## config.mk

```make
export PLATFORM = asap7
export DESIGN_NAME = pc_r32i
export DESIGN_NICKNAME = d
export VERILOG_FILES = /design/src/rtl/pc_r32i_pkg.sv /design/src/rtl/pc_branch_cond.sv /design/src/rtl/pc_r32i.sv
export SDC_FILE = /design/constraint.sdc
export NUM_CORES = 1
export LEC_CHECK = 0
export ABC_AREA = 1
export BUFFER_PORTS_ARGS = -buffer_cell BUFx2_ASAP7_75t_R
export CORE_ASPECT_RATIO = 1.2
export CORE_MARGIN = 1
export CORE_UTILIZATION = 55
export CORNER = TC
export CTS_BUF_LIST = BUFx16f_ASAP7_75t_R
export DETAILED_ROUTE_END_ITERATION = 10
export MAX_ROUTING_LAYER = M5
export PLACE_DENSITY = 0.8
export REMOVE_ABC_BUFFERS = 1
export SKIP_CTS_REPAIR_TIMING = 1
export SYNTH_ARGS = -nofsm -noshare
export SYNTH_HDL_FRONTEND = slang
export SYNTH_HIERARCHICAL = 1
export SYNTH_MINIMUM_KEEP_SIZE = 0
export SYNTH_SLANG_ARGS = --single-unit
```

## constraint.sdc

```tcl
# times in ps, capacitances in fF
create_clock -name clock -period 320 [get_ports clock]
set_clock_uncertainty 15 [all_clocks]
set_input_delay 32 -clock clock [delete_from_list [all_inputs] [get_ports clock]]
set_output_delay 32 -clock clock [all_outputs]
set_load 5 [all_outputs]
```

## src/rtl/pc_r32i_pkg.sv

```systemverilog
// Shared definitions for the RV32I program counter: B-type funct3 branch codes
// and the default address width.
package pc_r32i_pkg;

  localparam int unsigned DataW = 32;

  localparam logic [2:0] BEQ  = 3'b000;
  localparam logic [2:0] BNE  = 3'b001;
  localparam logic [2:0] BLT  = 3'b100;
  localparam logic [2:0] BGE  = 3'b101;
  localparam logic [2:0] BLTU = 3'b110;
  localparam logic [2:0] BGEU = 3'b111;

endpackage : pc_r32i_pkg

```

## src/rtl/pc_branch_cond.sv

```systemverilog
// Branch-taken decision: picks the ALU compare flag named by the B-type funct3.
// Unused codes (010, 011) never take the branch.
module pc_branch_cond
  import pc_r32i_pkg::*;
(
  input  logic [2:0] PCBranchType,
  input  logic       EQ,
  input  logic       NE,
  input  logic       LT,
  input  logic       LTU,
  input  logic       GE,
  input  logic       GEU,
  output logic       taken_o
);

  always_comb begin
    taken_o = 1'b0;
    case (PCBranchType)
      BEQ:     taken_o = EQ;
      BNE:     taken_o = NE;
      BLT:     taken_o = LT;
      BGE:     taken_o = GE;
      BLTU:    taken_o = LTU;
      BGEU:    taken_o = GEU;
      default: taken_o = 1'b0;
    endcase
  end

endmodule : pc_branch_cond

```

## src/rtl/pc_r32i.sv

```systemverilog
// RV32I program counter: sequential, PC-relative and absolute (JALR) next-address
// selection with a single registered PC driving ProgAddr.
module pc_r32i
  import pc_r32i_pkg::*;
#(
  parameter int unsigned           dataW      = DataW,
  parameter logic [dataW-1:0]      ResetAddr  = '0,
  parameter int unsigned           InstrBytes = 4
) (
  input  logic             clock,
  input  logic             reset,
  input  logic             EQ,
  input  logic             NE,
  input  logic             LT,
  input  logic             LTU,
  input  logic             GE,
  input  logic             GEU,
  input  logic             TestBranch,
  input  logic [2:0]       PCBranchType,
  input  logic [dataW-1:0] BranchAddr,
  input  logic             AlwaysBranch,
  input  logic             AbsoluteBranch,
  output logic [dataW-1:0] ProgAddr
);

  logic [dataW-1:0] pc_q;
  logic [dataW-1:0] pc_d;
  logic             cond_taken;

  pc_branch_cond u_branch_cond (
    .PCBranchType (PCBranchType),
    .EQ           (EQ),
    .NE           (NE),
    .LT           (LT),
    .LTU          (LTU),
    .GE           (GE),
    .GEU          (GEU),
    .taken_o      (cond_taken)
  );

  // Unconditional jumps outrank conditional branches; sums wrap modulo 2^dataW.
  always_comb begin
    pc_d = pc_q + dataW'(InstrBytes);
    if (AlwaysBranch) begin
      if (AbsoluteBranch) begin
        pc_d = {BranchAddr[dataW-1:1], 1'b0};
      end else begin
        pc_d = pc_q + BranchAddr;
      end
    end else if (TestBranch && cond_taken) begin
      pc_d = pc_q + BranchAddr;
    end
  end

  always_ff @(posedge clock or negedge reset) begin
    if (!reset) begin
      pc_q <= ResetAddr;
    end else begin
      pc_q <= pc_d;
    end
  end

  assign ProgAddr = pc_q;

endmodule : pc_r32i

```

==> results of run 1 <==
cells by family after synthesis:
family | after synthesis | synth area share [%]
AND/OR/NAND/NOR | 305 | 33.4
AO/OA/AOI/OAI | 229 | 30.1
adder cells (fa/ha/maj) | 1 | 0.236
flip-flops | 32 | 14.0
XOR/XNOR | 65 | 12.2
other | 1 | 0.0505
buffers and inverters | 147 | 9.97
per-stage QoR:
step / util [%] / hold slack [ps] / cell area (sq um) / worst slack, ps
2_1_floorplan: - / -4.16 / 85.2 / -129
3_3_place_gp: 71.7 / 46.2 / 110 / -30.6
3_5_place_dp: 71.7 / 46.1 / 110 / -38.1
4_1_cts: 72.9 / 1.28 / 112 / -35.6
5_1_grt: 75.1 / 3.45 / 116 / -50.0
6_report: 75.1 / 2.70 / 116 / -34.6
cell type report:
cell class	instances	area, sq um
Inverter	122	6.04
Tap cell	100	2.92
Multi-Input combinational cell	600	67.1
Tie cell	32	1.40
Sequential cell	32	12.1
Clock inverter	3	0.146
Fill cell	749	38.3
Clock buffer	5	1.60
Timing Repair Buffer	279	24.2
path summary, 6_finish.rpt:
kind / slack, ps / to
worst min-delay path: 3 / ProgAddr[25]
worst min register to register: 83 / ProgAddr[21]
worst max-delay path: -35 / ProgAddr[10]
max in group asynchronous: 250 / ProgAddr[24]
worst max register to register: -35 / ProgAddr[10]
min in group asynchronous: 6 / ProgAddr[7]
worst max-delay path: cells and delay by family (launching register included):
family	cells	cell delay, ps
simple gates	5	78
flops	1	59
buf+inv	4	69
compound gates	4	89
fa+ha+maj	1	23
power by group:
part / switching, mW / internal [mW]
Clock: 0.0594 / 0.110
Combinational: 1.10 / 0.913
Sequential: 0.0520 / 0.195
layer usage:
metal	vias up	track usage (%)
M7	-	-
M5	0	3.67
M3	569	31.5
M4	90	1.80
M1	3043	-
M6	0	-
M2	4195	26.7
cell usage in the layout (no fill, tap or decap), types with 17 or more instances in the layout:
master | netlist | layout
AND2x2 | 37 | 35
AND3x1 | 19 | 18
AO21x1 | 32 | 31
AOI21x1 | 82 | 82
BUFx2 | 8 | 77
BUFx3 | 3 | 187
DFFASRHQNx1 | 32 | 32
INVx1 | 97 | 90
INVx2 | 18 | 27
NAND2x1 | 97 | 85
NAND2x2 | 13 | 25
NOR2x1 | 101 | 96
OA21x2 | 17 | 17
OAI21x1 | 73 | 73
TIEHIx1 | 1 | 32
XNOR2x2 | 22 | 22
XOR2x2 | 34 | 34
==> metrics.cfg, run 1 <==
[outcome]
status=finished with violations
failed_checks=setup timing

[placement]
placedCellCount=1147
routabilityCongestion=0.721
io_buffers=77
dpl.hpwl_mm=1.96

[grt]
track_usage_pct=17.4
grt_pass1_vias=7439
grt_max_degree=33
grt_pass1_wl_mm=3.55
grt_overflow_total=0

[pwr]
p_per_area_mw_per_mm2=21000
ir_drop_uv=5880
finalPower_mw=2.43
p_leak_nw=94.4

[min_path]
holdPathStages=3
holdCritStartpoint=BranchAddr[25]
min_path_type=in2reg

[floorplanning]
die_h_um=15.7
die_w_um=13.5
dieArea_sq_um=212
start_util_pct=56.3
core-area_sq_um=154
rows=50
io_pins=78

[drt]
wirelength_m2_um=720
drtPass1Iterations=4
drtIter0Drc=102
top_layer=M5
ant_nets=0
vias=7897
wl_mm=2.41
routed-wl-m3_mm=1.35
via_per_inst=6.73
wl_per_cell_um=2.05
wl_m4_um=247
drc=0

[setup_path]
slowest_stage=DFFASRHQNx1
crit_path_max_fanout=4
crit_start=ProgAddr[0]
end_kind=flip-flop
critPathMaxStageDelay_ps=59
path_cells=INVx2 -> NAND2x1 -> INVx1 -> FAx1 -> INVx1 -> NAND3x1 -> AOI21x1 -> NAND2x1 -> NAND2x1 -> AOI21x1 -> BUFx3 -> AO21x1 -> AO21x1 -> NAND2x1
rr_worst_depth=14
crit_path_frequent_cell=NAND2x1
worstSetupPathType=reg2reg
cp.required_ps=326
r2r-start=ProgAddr[0]
crit_arrival_ps=361
start_kind=flip-flop

[cts]
clock_sinks=32
clock-root-buffer=BUFx16f
path_clk_slew_ps=11
cts_htree_levels=2
insertion_delay_ps=42
numCtsBuffers=5
cts_max_path_buffers=2
cts_tree=done

[yosys]
synthDistinctLibCells=40
synth_common_cells=NOR2x1 (101), INVx1 (97), NAND2x1 (97), AOI21x1 (82), OAI21x1 (73)
post-synth-top-area-cell=DFFASRHQNx1
yosysMostFrequentCell=NOR2x1
synth_area_leaders=DFFASRHQNx1 (14%), AOI21x1 (11%), NOR2x1 (10%)
synthCells=780
avgSynthCellArea_sq_um=0.111
synth.top_cell.area_share_pct=14.0
synth_seq_cells=32
ys.flop_type=DFFASRHQNx1
synth_warnings=33
async_flop_share_pct=100
netlist_area_sq_um=86.6
yosysSeqAreaShare_pct=14.0

[job]
cap_viol_max_count=0

[finish]
largest_reg_flops=32
area_growth_pct=33.4
finish.net_count=1119
diodes=0
drive_above_1_share_pct=44.4
instances_no_fill=1173

[sta]
setup_slack_ps=-34.6
tns_ps=-351
drv_slew=0
slew_headroom_pct=47.9
setup_viol=21
min_period_ps=355
finalHoldViolCount=0
rsz0062_at_grt=true
worst_pin_slew_ps=167
fmax_ghz=2.82
fin_crit_sh_pct=111

No activity file was read; power rests on OpenSTA's default activity.
==> run 2: changes to the inputs <==
Settings changed: ABC_AREA 1 to default, CORE_UTILIZATION 55 to 54.
==> metrics.cfg, run 2 <==
[grt]
track_usage_pct=16.3  ; was 17.4%
grt_pass1_vias=6277  ; was 7,439
grt-busiest-layer=M3  ; unchanged
m4_usage_pct=2.01  ; was 1.80%
grtUsagem3_pct=30.0  ; was 31.5%
m2_usage_pct=24.3  ; was 26.7%
grt_max_degree=33  ; unchanged
grt_overflow_total=0  ; unchanged
grt_pass1_wl_mm=2.88  ; was 3.55 mm

[yosys]
synth.top_cell.area_share_pct=17.9  ; was 14.0%
synth_seq_cells=32  ; unchanged
netlist_area_sq_um=67.7  ; was 86.6 sq um
synth_warnings=33  ; unchanged
ys.flop_type=DFFASRHQNx1  ; unchanged
async_flop_share_pct=100  ; unchanged
synth_common_cells=AO21x1 (84), INVx1 (58), XNOR2x2 (55), AND2x2 (50), DFFASRHQNx1 (32)  ; was NOR2x1 (101), INVx1 (97), NAND2x1 (97), AOI21x1 (82), OAI21x1 (73)
synthCells=559  ; was 780
synthDistinctLibCells=36  ; was 40
post-synth-top-area-cell=DFFASRHQNx1  ; unchanged
avgSynthCellArea_sq_um=0.121  ; was 0.111 sq um
yosysSeqAreaShare_pct=17.9  ; was 14.0%
synth_area_leaders=DFFASRHQNx1 (18%), XNOR2x2 (13%), AO21x1 (11%)  ; was DFFASRHQNx1 (14%), AOI21x1 (11%), NOR2x1 (10%)
yosysMostFrequentCell=AO21x1  ; was NOR2x1

[setup_path]
path_cells=OR5x1 -> OR4x1 -> OR4x1 -> OR4x1 -> OR4x1 -> OR5x1 -> OR3x1 -> XNOR2x1 -> AO32x1 -> AO21x1  ; was INVx2 -> NAND2x1 -> INVx1 -> FAx1 -> INVx1 -> NAND3x1 -> AOI21x1 -> NAND2x1 -> NAND2x1 -> AOI21x1 -> BUFx3 -> AO21x1 -> AO21x1 -> NAND2x1
r2r-start=ProgAddr[2]  ; was ProgAddr[0]
crit_path_frequent_cell=OR4x1  ; was NAND2x1
start_kind=flip-flop  ; unchanged
worstSetupPathType=reg2reg  ; unchanged
slowest_stage=DFFASRHQNx1  ; unchanged
end_kind=flip-flop  ; unchanged
rrSetupSlack_ps=-156  ; was -35 ps
rr_worst_depth=10  ; was 14
cp.required_ps=340  ; was 326 ps
timing.rr.end=ProgAddr[31]  ; was ProgAddr[10]
critPathMaxStageDelay_ps=59  ; about the same
crit_path_max_fanout=2  ; was 4
crit_arrival_ps=496  ; was 361 ps

[finish]
finish.net_count=862  ; was 1,119
instances_no_fill=906  ; was 1,173
layout_commonest_cell=BUFx3  ; unchanged
largest_reg_flops=32  ; unchanged
layout_common_cells=BUFx3 (163), AO21x1 (82), BUFx2 (77), INVx1 (56), XNOR2x2 (55)  ; was BUFx3 (187), NOR2x1 (96), INVx1 (90), NAND2x1 (85), AOI21x1 (82)
multi_input_area_sq_um=51.1  ; was 67.1 sq um
fill_cells=613  ; was 749
drive_above_1_share_pct=53.9  ; was 44.4%
area_growth_pct=36.1  ; was 33.4%
final-seq-area_sq_um=12.1  ; unchanged
diodes=0  ; unchanged

[drt]
drtIter0Drc=170  ; was 102
via_per_inst=7.12  ; was 6.73
wl_mm=1.82  ; was 2.41 mm
vias=6447  ; was 7,897
wl_per_cell_um=2.01  ; was 2.05 um
drtPass1Iterations=4  ; unchanged
drc=0  ; unchanged
ant_nets=0  ; unchanged

[placement]
dpl.hpwl_mm=1.45  ; was 1.96 mm
io_buffers=77  ; unchanged
placedCellCount=886  ; was 1,147
routabilityCongestion=0.701  ; was 0.721

[sta]
fin_crit_sh_pct=149  ; was 111%
finalHoldViolCount=0  ; unchanged
rsz0062_at_grt=true  ; unchanged
whs_ps=3.81  ; was 2.70 ps
slew_headroom_pct=51.8  ; was 47.9%
setup_slack_ps=-156  ; was -34.6 ps
setup_viol=27  ; was 21
worst_pin_slew_ps=154  ; was 167 ps
min_period_ps=476  ; was 355 ps
fmax_ghz=2.10  ; was 2.82 GHz
drv_slew=0  ; unchanged

[cts]
numCtsBuffers=5  ; unchanged
insertion_delay_ps=42  ; about the same
clock-root-buffer=BUFx16f  ; unchanged
cts_htree_levels=2  ; unchanged
cts_tree=done  ; unchanged
path_clk_slew_ps=12  ; was 11 ps
cts_max_path_buffers=2  ; unchanged
clock_sinks=32  ; unchanged

[pwr]
netSwitchingPower_mw=0.891  ; was 1.21 mW
finalPower_mw=2.13  ; was 2.43 mW
combPwrFrac_pct=80.3  ; was 82.9%
ir_drop_uv=8770  ; was 5880 uV
clock_power_share_pct=8.1  ; was 7.0%
power.internal_mw=1.24  ; was 1.22 mW
p_leak_nw=73.0  ; was 94.4 nW
p_per_area_mw_per_mm2=23100  ; was 21,000 mW/mm^2
seq_power_share_pct=11.6  ; was 10.2%
switching_share_pct=41.8  ; was 49.9%

[floorplanning]
rows=45  ; was 50
core-area_sq_um=123  ; was 154 sq um
io_pins=78  ; unchanged
dieArea_sq_um=174  ; was 212 sq um
start_util_pct=54.9  ; was 56.3%
die_h_um=14.3  ; was 15.7 um
die_w_um=12.2  ; was 13.5 um

[outcome]
status=finished with violations  ; unchanged
failed_checks=setup timing  ; unchanged

[min_path]
min_path_type=in2async  ; was in2reg

[job]
cap_viol_max_count=0  ; unchanged

## run 2: cell count changes in the layout (fill, tap and decap cells not counted), moves of 34 or more
cell and change:
OAI21x1 -59, INVx1 -34, NOR2x1 -85, AOI21x1 -75
NAND2x1 -61, AO21x1 +51
## run 2: power by group through the flow
stage / Combinational [mW] / Clock, mW / Sequential [mW]
after floorplan: 1.11 / 0 / 0.294
after global placement: 1.64 / 0 / 0.247
after detailed placement: 1.66 / 0 / 0.249
after CTS: 1.67 / 0.171 / 0.247
after global routing: 1.77 / 0.175 / 0.251
final: 1.71 / 0.172 / 0.248
## run 2: worst max path at each step
stage,start,to,slack (ps)
global route,ProgAddr[2],ProgAddr[31],-165
floorplan,ProgAddr[2],ProgAddr[31],-231
global placement,ProgAddr[3],ProgAddr[31],-167
CTS,ProgAddr[3],ProgAddr[31],-175
finish,ProgAddr[2],ProgAddr[31],-156
detailed placement,ProgAddr[3],ProgAddr[31],-172
## run 2: metal layers
layer / routed length [um] / vias up / share of wire [%]
M2: 569 / 3466 / 31
M1: - / 2499 / -
M5: 65 / 0 / 3.6
M6: 0 / 0 / 0
M3: 1020 / 406 / 56
M4: 166 / 76 / 9.1
M7: 0 / - / 0
## run 2: logic make-up after synthesis
| family | Yosys count | share of synthesized area, % |
|---|---|---|
| AOI/OAI and AO/OA | 197 | 34.8 |
| and+or+nand+nor | 165 | 22.3 |
| buffers and inverters | 84 | 6.55 |
| xor gates and xnor gates | 63 | 14.9 |
| DFF | 32 | 17.9 |
| adders and majority gates | 17 | 3.40 |
| other | 1 | 0.0646 |
## run 2: area by class of cell
cell class                      count  area share, %
Multi-Input combinational cell    442           55.5
Sequential cell                    32           13.2
Clock inverter                      3          0.237
Tap cell                           90           2.85
Clock buffer                        5           1.74
Inverter                           58           2.79
Tie cell                           32           1.52
Timing Repair Buffer              244           22.2
## run 2: metrics by stage
stage	worst slack [ps]	cell area [sq um]	util, %	setup TNS, ps
4_1_cts	-175	91.0	73.8	-2671
3_3_place_gp	-167	89.2	72.3	-2465
5_1_grt	-165	92.1	74.7	-2742
2_1_floorplan	-231	67.2	-	-3186
6_report	-156	92.1	74.7	-2495
3_5_place_dp	-172	89.2	72.3	-2587
## run 2: worst max-delay path: cells and delay by family (launching register included)
family,cells,cell delay [ps]
xor gates and xnor gates,1,24
AOI/OAI and AO/OA,2,53
DFF,1,59
and+or+nand+nor,7,317
==> run 3: changes to the inputs <==
Settings changed: REMOVE_ABC_BUFFERS 1 to default.
==> metrics.cfg, run 3 (synthesis results as in run 2) <==
[grt]
grt_pass1_wl_mm=2.87  ; was 2.88 mm
grt_pass1_vias=6299  ; was 6,277
grt_max_degree=33  ; unchanged
grt_overflow_total=0  ; unchanged
track_usage_pct=16.1  ; was 16.3%

[setup_path]
end_kind=flip-flop  ; unchanged
timing.rr.end=ProgAddr[31]  ; unchanged
crit_path_max_fanout=2  ; unchanged
r2r-start=ProgAddr[2]  ; unchanged
start_kind=flip-flop  ; unchanged
cp.required_ps=338  ; was 340 ps
rr_worst_depth=10  ; unchanged
critPathMaxStageDelay_ps=58  ; was 59 ps
crit_path_frequent_cell=OR4x1  ; unchanged
crit_arrival_ps=487  ; was 496 ps
rrSetupSlack_ps=-149  ; was -156 ps
slowest_stage=DFFASRHQNx1  ; unchanged
worstSetupPathType=reg2reg  ; unchanged
path_cells=OR5x1 -> OR4x1 -> OR4x1 -> OR4x1 -> OR4x1 -> OR5x1 -> OR3x1 -> XNOR2x1 -> AO32x1 -> AO21x1  ; unchanged

[pwr]
seq_power_share_pct=11.6  ; about the same
p_per_area_mw_per_mm2=23000  ; was 23,100 mW/mm^2
power.internal_mw=1.24  ; about the same
clock_power_share_pct=7.8  ; was 8.1%
netSwitchingPower_mw=0.890  ; was 0.891 mW
ir_drop_uv=9900  ; was 8770 uV
p_leak_nw=74.3  ; was 73.0 nW
combPwrFrac_pct=80.5  ; was 80.3%
switching_share_pct=41.8  ; about the same

[sta]
whs_ps=-3.21  ; was 3.81 ps
drv_slew=0  ; unchanged
worst_pin_slew_ps=158  ; was 154 ps
rsz0062_at_grt=true  ; unchanged
slew_headroom_pct=50.8  ; was 51.8%
fmax_ghz=2.13  ; was 2.10 GHz
setup_slack_ps=-149  ; was -156 ps
finalHoldViolCount=2  ; was 0
min_period_ps=469  ; was 476 ps
setup_viol=27  ; unchanged
fin_crit_sh_pct=146  ; was 149%

[finish]
finish.net_count=863  ; was 862
multi_input_area_sq_um=51.3  ; was 51.1 sq um
area_growth_pct=36.9  ; was 36.1%
final-seq-area_sq_um=12.1  ; unchanged
drive_above_1_share_pct=54.3  ; was 53.9%
diodes=0  ; unchanged
instances_no_fill=907  ; was 906
largest_reg_flops=32  ; unchanged
layout_commonest_cell=BUFx3  ; unchanged
fill_cells=594  ; was 613
layout_common_cells=BUFx3 (159), AO21x1 (83), BUFx2 (77), XNOR2x2 (55), INVx1 (52)  ; was BUFx3 (163), AO21x1 (82), BUFx2 (77), INVx1 (56), XNOR2x2 (55)

[drt]
wl_per_cell_um=2.00  ; was 2.01 um
vias=6526  ; was 6,447
ant_nets=0  ; unchanged
wl_mm=1.82  ; about the same
drtPass1Iterations=4  ; unchanged
via_per_inst=7.20  ; was 7.12
drc=0  ; unchanged
drtIter0Drc=159  ; was 170

[floorplanning]
dieArea_sq_um=174  ; unchanged
die_h_um=14.3  ; unchanged
die_w_um=12.2  ; unchanged
rows=45  ; unchanged
start_util_pct=54.9  ; unchanged
io_pins=78  ; unchanged
core-area_sq_um=123  ; unchanged

[cts]
cts_tree=done  ; unchanged
cts_max_path_buffers=2  ; unchanged
path_clk_slew_ps=11  ; was 12 ps
clock-root-buffer=BUFx16f  ; unchanged
clock_sinks=32  ; unchanged
insertion_delay_ps=41  ; was 42 ps
cts_htree_levels=2  ; unchanged
numCtsBuffers=5  ; unchanged

[job]
cap_viol_max_count=0  ; unchanged

[outcome]
status=finished with violations  ; unchanged
failed_checks=hold timing, setup timing  ; was setup timing

[placement]
io_buffers=77  ; unchanged
dp_worst_setup_slack_ps=-146  ; was -172 ps
placedCellCount=890  ; was 886
routabilityCongestion=0.700  ; was 0.701
dpl.hpwl_mm=1.46  ; was 1.45 mm

[min_path]
min_path_type=in2async  ; unchanged

==> run 3: cell types whose count changed in the layout (fill, tap and decap cells not counted), moves of 4 or more <==
cell / delta
BUFx3: -4
BUFx6f: +5
INVx1: -4
INVx2: +4
==> run 3: through the flow <==
step | instance area (sq um) | utilization [%] | TNS (ps) | power, mW
3_3_place_gp | 89.9 | 72.9 | -2233 | 1.91
6_report | 92.7 | 75.1 | -2395 | 2.13
2_1_floorplan | 69.2 | - | -2725 | 1.43
4_1_cts | 91.7 | 74.3 | -2400 | 2.11
5_1_grt | 92.7 | 75.1 | -2587 | 2.19
3_5_place_dp | 89.9 | 72.9 | -2331 | 1.93
==> run 3: area by class of cell <==
type                    instances  share of cell area (%)
repair buffers                245                    22.5
clock inverters                 3                   0.189
tie cells                      32                    1.51
clock buffers                   5                    1.73
multi-input cells             442                    55.3
flip-flops and latches         32                    13.1
inverters                      58                    2.85
well taps                      90                    2.83
==> run 3: critical path: cells and delay by family, from the launching register on <==
kind | cells | cell delay [ps]
AO/OA/AOI/OAI | 2 | 53
XOR/XNOR | 1 | 24
flip-flops | 1 | 58
AND/OR/NAND/NOR | 7 | 310
==> run 3: per-layer routing <==
layer,wire length (um),GRT usage [%],up-vias
M7,0,-,-
M1,-,-,2500
M2,544,24.4,3479
M5,67,3.57,0
M6,0,-,0
M4,177,2.08,74
M3,1030,29.1,473
==> run 3: how the worst max path moves through the flow <==
stage | cells after the start | startpoint | slack [ps] | endpoint
6_report | 10 | ProgAddr[2] | -149 | ProgAddr[31]
3_5_place_dp | 10 | ProgAddr[2] | -146 | ProgAddr[31]
3_3_place_gp | 10 | ProgAddr[2] | -145 | ProgAddr[31]
4_1_cts | 10 | ProgAddr[2] | -152 | ProgAddr[31]
2_1_floorplan | 11 | ProgAddr[2] | -219 | ProgAddr[31]
5_1_grt | 10 | ProgAddr[5] | -152 | ProgAddr[31]
==> run 3: power by group through the flow <==
stage / combinational [mW] / sequential [mW] / clock [mW]
CTS: 1.69 / 0.247 / 0.167
global route: 1.77 / 0.251 / 0.171
global placement: 1.66 / 0.247 / 0
detailed placement: 1.69 / 0.249 / 0
floorplan: 1.17 / 0.262 / 0
finish: 1.72 / 0.247 / 0.167
